File: config.mk
export PLATFORM = ihp-sg13g2
export DESIGN_NAME = sync_pulse_tx
export DESIGN_NICKNAME = d
export VERILOG_FILES = /design/src/rtl/sync_pulse_tx.sv
export SDC_FILE = /design/constraint.sdc
export NUM_CORES = 1
export LEC_CHECK = 0
export BUFFER_PORTS_ARGS = -buffer_cell sg13g2_buf_2
export CORE_AREA = 18 18 81 84
export CTS_CLUSTER_SIZE = 4
export DETAILED_ROUTE_END_ITERATION = 8
export DIE_AREA = 0 0 99 102
export HOLD_SLACK_MARGIN = 0.1
export PLACE_DENSITY = 0.53
export RECOVER_POWER = 50
export SKIP_CTS_REPAIR_TIMING = 1
export SYNTH_ARGS = -nofsm -noshare
export SYNTH_HDL_FRONTEND = slang
export SYNTH_SLANG_ARGS = --single-unit
File: constraint.sdc
create_clock -name clk -period 2.1 [get_ports clk]
set_input_delay 0.21 -clock clk [delete_from_list [all_inputs] [get_ports clk]]
set_output_delay 0.21 -clock clk [all_outputs]
set_load 0.005 [all_outputs]
File: src/rtl/sync_pulse_tx.sv
// rtl/sync_pulse_tx.sv - event pulse to held-level transmitter with replay queue
module sync_pulse_tx #(
  parameter int   HIGH_CYCLES = 4,
  parameter int   LOW_CYCLES  = 4,
  parameter int   PENDING_W   = 4,
  parameter logic IDLE_VALUE  = 1'b0
) (
  input  logic                 clk,
  input  logic                 nrst,
  input  logic                 in_pulse,
  input  logic                 clr_overflow,
  output logic                 out_sig,
  output logic                 busy,
  output logic [PENDING_W-1:0] pending,
  output logic                 overflow
);

  localparam int MAX_CYCLES = (HIGH_CYCLES > LOW_CYCLES) ? HIGH_CYCLES : LOW_CYCLES;
  localparam int CW         = $clog2(MAX_CYCLES + 1);
  localparam logic [CW-1:0]        HIGH_LAST = CW'(HIGH_CYCLES);
  localparam logic [CW-1:0]        LOW_LAST  = CW'(LOW_CYCLES);
  localparam logic [CW-1:0]        CNT_ONE   = CW'(1);
  localparam logic [PENDING_W-1:0] PEND_MAX  = '1;

  typedef enum logic [1:0] {IDLE, HIGH, GAP} state_t;

  state_t               state, state_nx;
  logic [CW-1:0]        cnt, cnt_nx;
  logic [PENDING_W-1:0] pending_nx;
  logic                 overflow_nx;
  logic                 out_nx;
  logic                 busy_nx;
  logic                 launch;
  logic                 has_queued;
  logic                 drop;

  always_comb begin
    state_nx    = state;
    cnt_nx      = cnt;
    launch      = 1'b0;
    has_queued  = (pending != '0);
    pending_nx  = pending;
    drop        = 1'b0;
    overflow_nx = overflow;

    case (state)
      IDLE: launch = in_pulse || has_queued;
      HIGH: begin
        if (cnt == HIGH_LAST) begin
          state_nx = GAP;
          cnt_nx   = CNT_ONE;
        end else begin
          cnt_nx = cnt + CNT_ONE;
        end
      end
      GAP: begin
        if (cnt == LOW_LAST) begin
          if (in_pulse || has_queued) begin
            launch = 1'b1;
          end else begin
            state_nx = IDLE;
            cnt_nx   = '0;
          end
        end else begin
          cnt_nx = cnt + CNT_ONE;
        end
      end
      default: begin
        state_nx = IDLE;
        cnt_nx   = '0;
      end
    endcase

    if (launch) begin
      state_nx = HIGH;
      cnt_nx   = CNT_ONE;
    end

    // A launch takes the oldest queued event first; a fresh in_pulse then refills its slot.
    if (launch && has_queued) begin
      if (!in_pulse) pending_nx = pending - 1'b1;
    end else if (in_pulse && !launch) begin
      if (pending == PEND_MAX) drop = 1'b1;
      else                     pending_nx = pending + 1'b1;
    end

    if (drop)              overflow_nx = 1'b1;
    else if (clr_overflow) overflow_nx = 1'b0;

    out_nx  = (state_nx == HIGH) ? ~IDLE_VALUE : IDLE_VALUE;
    busy_nx = (state_nx != IDLE);
  end

  always_ff @(posedge clk or negedge nrst) begin
    if (!nrst) begin
      state    <= IDLE;
      cnt      <= '0;
      out_sig  <= IDLE_VALUE;
      busy     <= 1'b0;
      pending  <= '0;
      overflow <= 1'b0;
    end else begin
      state    <= state_nx;
      cnt      <= cnt_nx;
      out_sig  <= out_nx;
      busy     <= busy_nx;
      pending  <= pending_nx;
      overflow <= overflow_nx;
    end
  end

endmodule
* Yosys cells after proc, flatten, opt, wreduce, memory -nomap -nowiden *
Cells that the tools add are included.

word-level totals
  logic and storage cells = 52
  register bits after elaboration = 12
  bits of input ports = 4

cells by class
  mux-type cells = 23
  reduce and logical (&&, ||, !) cells = 11
  add/subtract/negate cells = 3
  equality and inequality tests = 9

operators by type and width
  kind                                                                    number
  4-bit two-way mux                                                       4
  3-bit two-way mux                                                       4
  3-bit one-hot mux with 3 select lines                                   1
  1-bit two-way mux                                                       8
  2-bit two-way mux                                                       4
  2-bit inequality test (second input constant)                           3
  2-bit one-hot mux with 3 select lines                                   1
  2-bit nonzero test                                                      3
  4-bit by 1-bit adder with 4-bit output (second input constant)          1
  2-bit by 1-bit equality test with 1-bit output (second input constant)  2
  4-bit equality test (second input constant)                             1
  4-bit inequality test (second input constant)                           1
  4-bit nonzero test                                                      1
  4-bit by 1-bit subtractor with 4-bit output (second input constant)     1
  3-bit by 1-bit adder with 3-bit output (second input constant)          1
  3-bit equality test (second input constant)                             1
  3-bit AND reduction                                                     1
  2-bit equality test (second input constant)                             1
  1-bit logical AND                                                       2
  2-bit logical NOT                                                       1
  1-bit one-hot mux with 2 select lines                                   1
  2-bit AND reduction                                                     1
  1-bit logical NOT                                                       1
  1-bit logical OR                                                        1

* Logic depth before layout (Yosys ltp) *
Gate-level depths: netlist of run 1.

  depth in word-level cells = 10
  gate-level depth with buffers = 6
  depth with buffers taken out = 5

* Least setup slack after synthesis of run 1 *
Ideal clock, no wire load.

  path type = reg-to-reg
  start point = reg state[0]
  end point = reg pending[0]
  setup time = 138 ps
  cell stages (with the launch flop) = 7
  arrival = 719 ps
  buffers on the path = 1
  slack = 1,242 ps
  path through = dfrbpq_1 -> buf_8 -> nor2_2 -> a21oi_2 -> nand2b_2 -> o21ai_1 -> a221oi_1

on the way
  longest elaborated chain between the ends = 6
  elaborated cells between the ends (all ways) = 11

ends and longest elaborated chain
  what                                                             RTL line  source
  start: declaration                                               27        state_t state, state_nx;
  start signal: assignment                                         103       state <= state_nx;
  2-bit equality test / 2-bit logical NOT (equally long branches)  46        case (state)
  1-bit one-hot mux with 2 select lines (*)                        46
  1-bit logical NOT                                                82        end else if (in_pulse && !launch) begin
  1-bit logical AND                                                82
  2-bit nonzero test (no line)                                     --
  3-bit AND reduction (no line)                                    --
  end signal: assignment                                           107       pending <= pending_nx;
  end: declaration                                                 14        output logic [PENDING_W-1:0] pending,

Mark *: on every way between the ends. The rest lies on a longest branch, timed or not.
A chain may end at the register's enable or synchronous reset.

* Worst setup path in the final report of run 1 *
  start point = reg cnt[2]
  end point = reg pending[2]

on the way
  longest elaborated chain between the ends = 7
  elaborated cells between the ends (all ways) = 11

ends and longest elaborated chain
  what                                       RTL line  source
  start: declaration                         28        logic [CW-1:0] cnt, cnt_nx;
  start signal: assignment                   104       cnt <= cnt_nx;
  3-bit equality test (*)                    57        if (cnt == LOW_LAST) begin
  1-bit two-way mux (*)                      57
  1-bit one-hot mux with 2 select lines (*)  46
  1-bit logical NOT                          82
  1-bit logical AND                          82
  2-bit nonzero test (no line)               --
  3-bit AND reduction (no line)              --

Marked as above.

==> run_results.csv, run 1 <==
group,metric,value,unit
yosys,yosysSeqAreaShare,0.410,
setup_path,rrSetupSlack,1.10,ns
grt,grt_pass1_vias,613,
floorplanning,die-area,10100,um^2
routing,drtAntennaViolNets,0,
cts,cts.sinks,11,
routing,drcViolationCount,0,
cells_and_area,fill_cells,275,
min_path,hp-class,"in -> reg",
sta,finalCritPeriodShare,0.476,
min_path,min_to,"overflow",
floorplanning,coreArea,4010,um^2
floorplanning,num_io_pins,11,
sta,fin_tns_setup,0,ns
cts,clk_pin_slew,0.07,ns
place,numPortBuffers,10,
cells_and_area,multiInputGateArea,677,um^2
sta,finalCriticalPeriod,1.00,ns
outcome,status,"finished clean",
setup_path,critPathKind,"reg -> reg",
power,power.leakage,0.167,uW
yosys,synthesis.nets,88,
cts,cts_tree,"done",
setup_path,critPathArrivalTime,1.03,ns
floorplanning,die_h,102,um
job,maxCapViolCount,0,
floorplanning,tap_cells,0,
place,dp_hpwl,1640,um
yosys,synth_cell_types,26,
sta,fanout_violations,0,
yosys,ys_top_cells_by_area,"dfrbpq_1 41%, o21ai_1 7.6%, nand2_1 4.4%",
setup_path,startpoint_type,"register",
yosys,syn_inst,84,
sta,hold_violations,0,
sta,fin_skew,0.00529,ns
cts,clockBufferDepth,2,
sta,max_slew_margin,0.907,
min_path,hp-start,"clr_overflow",
min_path,holdPathStages,3,
routing,drt_first_pass_iters,4,
yosys,avgSynthCellArea,15.6,um^2
sta,rsz0062_at_grt,"false",
sta,drv_slew,0,
setup_path,worstSetupEndpointType,"register",
setup_path,worstPathRequired,2.13,ns
cells_and_area,layout_common_cells,"11 x o21ai_1, 11 x dfrbpq_1, 9 x buf_2, 9 x buf_1, 8 x nand2_1",
yosys,netlist_area,1310,um^2
cts,cts_root_buf,"buf_2",
sta,fmax,1000,MHz
routing,routed_wl,2130,um
power,ir_drop,1390,uV
routing,via_per_inst,6.22,
yosys,synth-seq-cells,11,
place,postPlaceCellArea,1360,um^2
grt,grt_usage,0.0302,
floorplanning,die_w,99,um
cells_and_area,stdcell_area,1390,um^2
yosys,yosysTopAreaCellShare,0.410,
sta,tightest_slew,0.233,ns
routing,drt_iter0_markers,38,
cells_and_area,drive_gt1_frac,0.192,
power,p_per_area,550,nW/um^2
place,gp_congestion,0.436,
sta,setup_viol,0,
routing,wl_per_cell,21.5,um
grt,antenna_found_initial,0,
cells_and_area,regArea,539,um^2
grt,grt-ovfl-total,0,
setup_path,timing.rr.end,"pending[2]",
cts,cts-htree-levels,1,
cells_and_area,final_nets,104,
setup_path,timing.rr.start,"cnt[2]",
grt,grt_max_degree,9,
setup_path,reg2reg_depth,5,
cells_and_area,num_antenna_cells,0,
yosys,synth_largest_area_cell,"dfrbpq_1",
setup_path,critPathMaxFanout,5,
floorplanning,rows,17,
cts,clk_latency,0.16,ns
yosys,yosysWarningCount,1,
cells_and_area,area_growth,5.80,%
floorplanning,start_util,0.328,
cts,cts_buffers,3,
routing,vias,616,
grt,grt_pass1_wl,3460,um
==> layer usage <==
| metal | GRT usage | share of wire | wire length [um] |
|---|---|---|---|
| Metal2 | 0.0804 | 0.55 | 1170 |
| Metal4 | 0 | 0.017 | 36 |
| Metal3 | 0.0442 | 0.43 | 914 |
| Metal5 | 0 | 0 | 0 |
==> power by group <==
group          switching (uW)  internal (uW)
combinational             134            128
sequential               56.6            373
clock                    42.8           30.0
total                     233            531
==> worst max-delay path, cell delays in order (launching register included) <==
cell and delay [ns]:
dfrbpq_1 0.24, nor2b_2 0.16, a21oi_2 0.12, nor4_2 0.13
nor2_1 0.06, a221oi_1 0.16
==> worst max-delay path by stage <==
stage,startpoint,endpoint,slack (ns),depth (start not counted)
4_1_cts,cnt[2],pending[2],1.09,5
3_5_place_dp,cnt[0],pending[2],1.11,5
5_1_grt,cnt[2],pending[2],1.01,5
6_report,cnt[2],pending[2],1.10,5
3_3_place_gp,cnt[0],pending[2],1.10,5
2_1_floorplan,state[0],pending[0],1.24,6
==> state kept, by name, indices dropped and copies added, names as in the netlist <==
name,count
cnt,3
pending,4
busy,1
state,2
overflow,1
==> kinds of logic after synthesis <==
| kind of cell | after synthesis | share of synthesized area |
|---|---|---|
| DFF | 11 | 0.410 |
| muxes | 1 | 0.0138 |
| xor gates and xnor gates | 4 | 0.0442 |
| buffers and inverters | 8 | 0.0746 |
| and+or+nand+nor | 37 | 0.273 |
| AOI/OAI and AO/OA | 23 | 0.184 |
==> synth_stat cells <==
library cell  number
a21o_1             1
a21oi_1            5
a21oi_2            2
a221oi_1           3
a22oi_1            1
and2_1             5
buf_4              2
buf_8              2
dfrbpq_1          11
inv_1              4
mux2_1             1
nand2_1            8
nand2_2            1
nand2b_1           3
nand2b_2           1
nand3b_1           1
nor2_1             7
nor2_2             2
nor2b_1            1
nor2b_2            1
nor3_1             3
nor3_2             1
nor4_2             2
o21ai_1           11
or2_1              1
xnor2_1            4
==> stage by stage <==
step           utilization  std cells  hold slack [ns]  power [uW]  setup WS, ns
6_report             0.347         99            0.221         764          1.10
5_1_grt              0.347         99            0.217         817          1.01
4_1_cts              0.348         99            0.218         775          1.09
3_5_place_dp         0.340         95            0.281         703          1.11
3_3_place_gp         0.340         95            0.279         705          1.10
2_1_floorplan            -         84            0.274         651          1.24
==> final cells by class <==
cell class                 instances  area share
clock buffer                       3      0.0196
clock inverter                     1     0.00392
inverter                           4      0.0157
multi-input combinational         65       0.487
sequential                        11       0.388
timing repair buffer              15      0.0862
No activity file was read; power rests on OpenSTA's default activity.
==> run 2: changes to the inputs <==
clock period = 0.95 ns   (was 2.1 ns; I/O delays follow)
==> run 2 against run 1 <==
Critical path depth unchanged. Cell count up 4.0%. Die area unchanged. Largest power group unchanged.
==> run_results.csv, run 2 (synthesis gave the netlist of run 1 again) <==
group,metric,value,unit
grt,grt_pass1_vias,628,
setup_path,critPathArrivalTime,0.95,ns
floorplanning,coreArea,4010,um^2
sta,rsz0062_at_grt,"false",
sta,fmax,1120,MHz
cts,cts_tree,"done",
cts,cts_buffers,3,
sta,fin_tns_setup,0,ns
cells_and_area,layout_common_cells,"13 x buf_2, 11 x o21ai_1, 10 x dfrbpq_1",
floorplanning,die_w,99,um
sta,whs,0.114,ns
setup_path,startpoint_type,"register",
cts,clk_latency,0.16,ns
cells_and_area,area_growth,8.84,%
routing,drcViolationCount,0,
power,seqPwrFrac,0.523,
sta,worst_slack,0.0576,ns
cells_and_area,final_nets,108,
cells_and_area,drive_gt1_frac,0.243,
cells_and_area,largest_register,"pending",
routing,vias,639,
power,power.leakage,0.164,uW
floorplanning,tap_cells,0,
cells_and_area,final_common_cell,"buf_2",
min_path,holdPathStages,3,
cells_and_area,num_antenna_cells,0,
setup_path,rrSetupSlack,0.06,ns
sta,finalCritPeriodShare,0.939,
power,swShare,0.310,
floorplanning,start_util,0.328,
job,maxCapViolCount,0,
routing,drt_iter0_markers,23,
cells_and_area,stdcell_area,1430,um^2
setup_path,reg2reg_depth,5,
sta,fin_skew,0.00576,ns
outcome,status,"finished clean",
floorplanning,num_io_pins,11,
sta,max_slew_margin,0.910,
routing,routed_wl,2160,um
grt,grt-ovfl-total,0,
place,place_ws,0.0129,ns
routing,drt_first_pass_iters,4,
routing,via_per_inst,6.20,
sta,tightest_slew,0.227,ns
floorplanning,rows,17,
routing,drtAntennaViolNets,0,
setup_path,worstPathRequired,1.00,ns
setup_path,worstSetupEndpointType,"register",
place,dp_hpwl,1730,um
cells_and_area,reg_top3,"pending: 4 flops, cnt: 3 flops, state: 2 flops",
floorplanning,die_h,102,um
cts,clockBufferDepth,2,
power,p_per_area,1220,nW/um^2
power,power.share.clock,0.093,
sta,fanout_violations,0,
sta,finalCriticalPeriod,0.892,ns
grt,grt_max_degree,9,
setup_path,critPathKind,"reg -> reg",
cells_and_area,fill_cells,277,
cells_and_area,largest_reg_flops,4,
setup_path,critPathMaxFanout,5,
sta,setup_viol,0,
cts,cts_root_buf,"buf_2",
cts,clk_pin_slew,0.07,ns
floorplanning,die-area,10100,um^2
grt,grt_pass1_wl,3560,um
power,ir_drop,2210,uV
place,numPortBuffers,10,
routing,wl_per_cell,21.0,um
min_path,hp-class,"in -> reg",
place,postPlaceCellArea,1400,um^2
grt,antenna_found_initial,0,
sta,hold_violations,0,
sta,drv_slew,0,
power,internal-power,1210,uW
grt,grt_usage,0.0309,
cts,cts-htree-levels,1,
power,p_sw,542,uW
cts,cts.sinks,11,
place,gp_congestion,0.436,
power,comb_power_share,0.384,
[run 2: worst paths after layout]
kind	endpoint	start
worst max-delay path	pending[3]	cnt[2]
worst min register to register	overflow	overflow
min in group asynchronous	cnt[1]	nrst
max in group asynchronous	busy	nrst
worst min-delay path	overflow	clr_overflow
worst max register to register	pending[3]	cnt[2]
[run 2: power groups by stage]
stage                     registers (uW)  clock network, uW  logic (uW)
after floorplan                      929                  0         510
after global placement               921                  0         662
after detailed placement             922                  0         670
after CTS                            912                164         673
after global routing                 930                182         744
final                                915                162         672
[run 2: area by class of cell]
type,count,area (um^2),area share
clock inverter,1,5.44,0.00381
multi-input combinational,65,677,0.473
sequential,11,541,0.378
inverter,4,23.6,0.0165
timing repair buffer,19,156,0.109
clock buffer,3,27.2,0.0190
[run 2: worst max-delay path, cell delays in order, from the launching register on]
cell and delay [ns]:
dfrbpq_1 0.20, nor2b_2 0.14, a21oi_2 0.11, nand3b_1 0.17, o21ai_1 0.12, o21ai_1 0.06
[run 2: layer usage]
layer | wire (um) | GRT usage
Metal4 | 34 | 0
Metal3 | 953 | 0.0468
Metal2 | 1170 | 0.0799
Metal5 | 0 | 0
[run 2: metrics by stage]
step / power [uW] / util / std cells
floorplan: 1440 / - / 84
global placement: 1580 / 0.348 / 99
detailed placement: 1590 / 0.348 / 99
CTS: 1750 / 0.357 / 103
global route: 1860 / 0.357 / 103
finish: 1750 / 0.357 / 103
==> run 3: changes to the inputs <==
--- a/config.mk
+++ b/config.mk
@@ -14,5 +14,7 @@
 export PLACE_DENSITY = 0.53
 export RECOVER_POWER = 50
+export REMOVE_ABC_BUFFERS = 1
 export SKIP_CTS_REPAIR_TIMING = 1
+export SLEW_MARGIN = 10
 export SYNTH_ARGS = -nofsm -noshare
 export SYNTH_HDL_FRONTEND = slang
==> constraint.sdc (replaced) <==
create_clock -name clk -period 0.95 [get_ports clk]
set_input_delay 0.095 -clock clk [delete_from_list [all_inputs] [get_ports clk]]
set_output_delay 0.095 -clock clk [all_outputs]
set_load 0.02 [all_outputs]
==> run 3 against run 2 <==
Combinational power is 12% higher. Sequential power fell by 2%. Maximum frequency shrank 4.7%. Sequential share of layout area is 0.95 points lower. Critical path type unchanged. Non-clock buffer count is 4 higher. Hold slack gained 0.050 ns. Worst setup slack got worse by 0.044 ns. Clock power increased by 7%. Critical path depth grew 1.
==> run_results.csv, run 3 (synthesis gave the netlist of run 1 again) <==
group,metric,value,unit
setup_path,critPathMaxFanout,5,
cells_and_area,area_growth,12.0,%
sta,worst_slack,0.0133,ns
place,dp_hpwl,1760,um
setup_path,critPathKind,"reg -> reg",
setup_path,startpoint_type,"register",
routing,drt_iter0_markers,45,
sta,tightest_slew,0.245,ns
floorplanning,num_io_pins,11,
cells_and_area,largest_reg_flops,4,
floorplanning,start_util,0.328,
cts,cts_buffers,3,
sta,setup_viol,0,
routing,wl_metal3,947,um
sta,hold_violations,0,
sta,rsz0062_at_grt,"true",
cts,clk_latency,0.17,ns
place,dp_cells,100,
sta,max_slew_margin,0.902,
cells_and_area,layout.cells.non_filler,107,
sta,finalCritPeriodShare,0.986,
cells_and_area,final_nets,112,
floorplanning,die_h,102,um
setup_path,rrSetupSlack,0.01,ns
setup_path,crit_chain,"nor2_2 > a21oi_2 > nand3b_1 > buf_1 > o21ai_1 > o21ai_1",
outcome,status,"finished clean",
cts,cts-htree-levels,1,
grt,grt-ovfl-total,0,
cts,cts_root_buf,"buf_2",
sta,fin_skew,0.00141,ns
power,power.leakage,0.163,uW
floorplanning,coreArea,4010,um^2
setup_path,cpPeakStageDelay,0.23,ns
setup_path,critPathArrivalTime,1.00,ns
cells_and_area,stdcell_area,1470,um^2
cells_and_area,num_antenna_cells,0,
place,numPortBuffers,10,
routing,wl_metal2,1390,um
place,place_ws,0.00885,ns
sta,fanout_violations,0,
floorplanning,die_w,99,um
cells_and_area,final_util,0.367,
setup_path,worstPathRequired,1.01,ns
cts,cts_tree,"done",
sta,fmax,1070,MHz
cells_and_area,layout_common_cells,"13 x buf_2, 12 x buf_1, 11 x o21ai_1",
setup_path,crit_top_cell,"o21ai_1",
floorplanning,tap_cells,0,
grt,grt_pass1_vias,656,
routing,wl_metal4,19,um
floorplanning,rows,17,
routing,drt_first_pass_iters,4,
place,postPlaceCellArea,1410,um^2
floorplanning,die-area,10100,um^2
routing,via_per_inst,6.05,
grt,grt_pass1_wl,3920,um
setup_path,crit_path_top_delay_cell,"dfrbpq_2",
cells_and_area,final_common_cell,"buf_2",
cts,cts.sinks,11,
cts,clk_pin_slew,0.07,ns
setup_path,reg2reg_depth,6,
power,p_per_area,1240,nW/um^2
sta,fin_tns_setup,0,ns
min_path,hp-class,"in -> async",
routing,vias,647,
cells_and_area,reg_top3,"pending: 4 flops, cnt: 3 flops, state: 2 flops",
grt,antenna_found_initial,0,
setup_path,worstSetupEndpointType,"register",
place,gp_congestion,0.439,
setup_path,timing.rr.end,"pending[3]",
routing,wl_per_cell,22.0,um
sta,drv_slew,0,
routing,drcViolationCount,0,
cells_and_area,drive_gt1_frac,0.243,
routing,routed_wl,2350,um
grt,grt_usage,0.0348,
setup_path,timing.rr.start,"state[0]",
power,ir_drop,5690,uV
cells_and_area,largest_register,"pending",
job,maxCapViolCount,0,
routing,drtAntennaViolNets,0,
cts,clockBufferDepth,2,
grt,grt_max_degree,9,
sta,finalCriticalPeriod,0.937,ns
-- run 3: changes by cell type in the layout (fill, tap and decap cells not counted), sizes merged --
cell and change:
buf +3, dlygate4sd3 +1
-- run 3: critical path, delay by kind of cell, from the launching register on --
| kind | cells | cell delay [ns] |
|---|---|---|
| AND/OR/NAND/NOR | 2 | 0.26 |
| AO/OA/AOI/OAI | 3 | 0.25 |
| flip-flops | 1 | 0.23 |
| buffers and inverters | 1 | 0.10 |
-- run 3: where the power goes --
group	internal, uW	switching [uW]
Clock	66.6	107
Sequential	830	69.4
Combinational	328	425
-- run 3: how the worst max path moves through the flow --
stage | from | end | depth (start not counted) | slack [ns]
floorplan | state[0] | pending[0] | 5 | -0.04
global placement | state[0] | pending[3] | 5 | 0.07
detailed placement | state[0] | pending[0] | 5 | 0.009
CTS | state[0] | pending[0] | 5 | 0.008
global route | state[0] | pending[1] | 5 | -0.03
finish | state[0] | pending[3] | 6 | 0.01
-- run 3: through the flow --
stage	hold slack [ns]	total power (uW)
after floorplan	0.192	1410
after CTS	0.0983	1820
after detailed placement	0.285	1640
final	0.165	1830
after global routing	0.159	1950
after global placement	0.277	1630
-- run 3: final cells by class --
class                      instances  area, um^2
fill                             270        2540
clock buffer                       3        27.2
sequential                        11         543
multi-input combinational         65         680
clock inverter                     1        5.44
timing repair buffer              23         194
inverter                           4        21.8
-- run 3: layer usage --
metal	part of all wire	track usage
Metal4	0.0081	0
Metal3	0.40	0.0517
Metal2	0.59	0.0917
Metal5	0	0
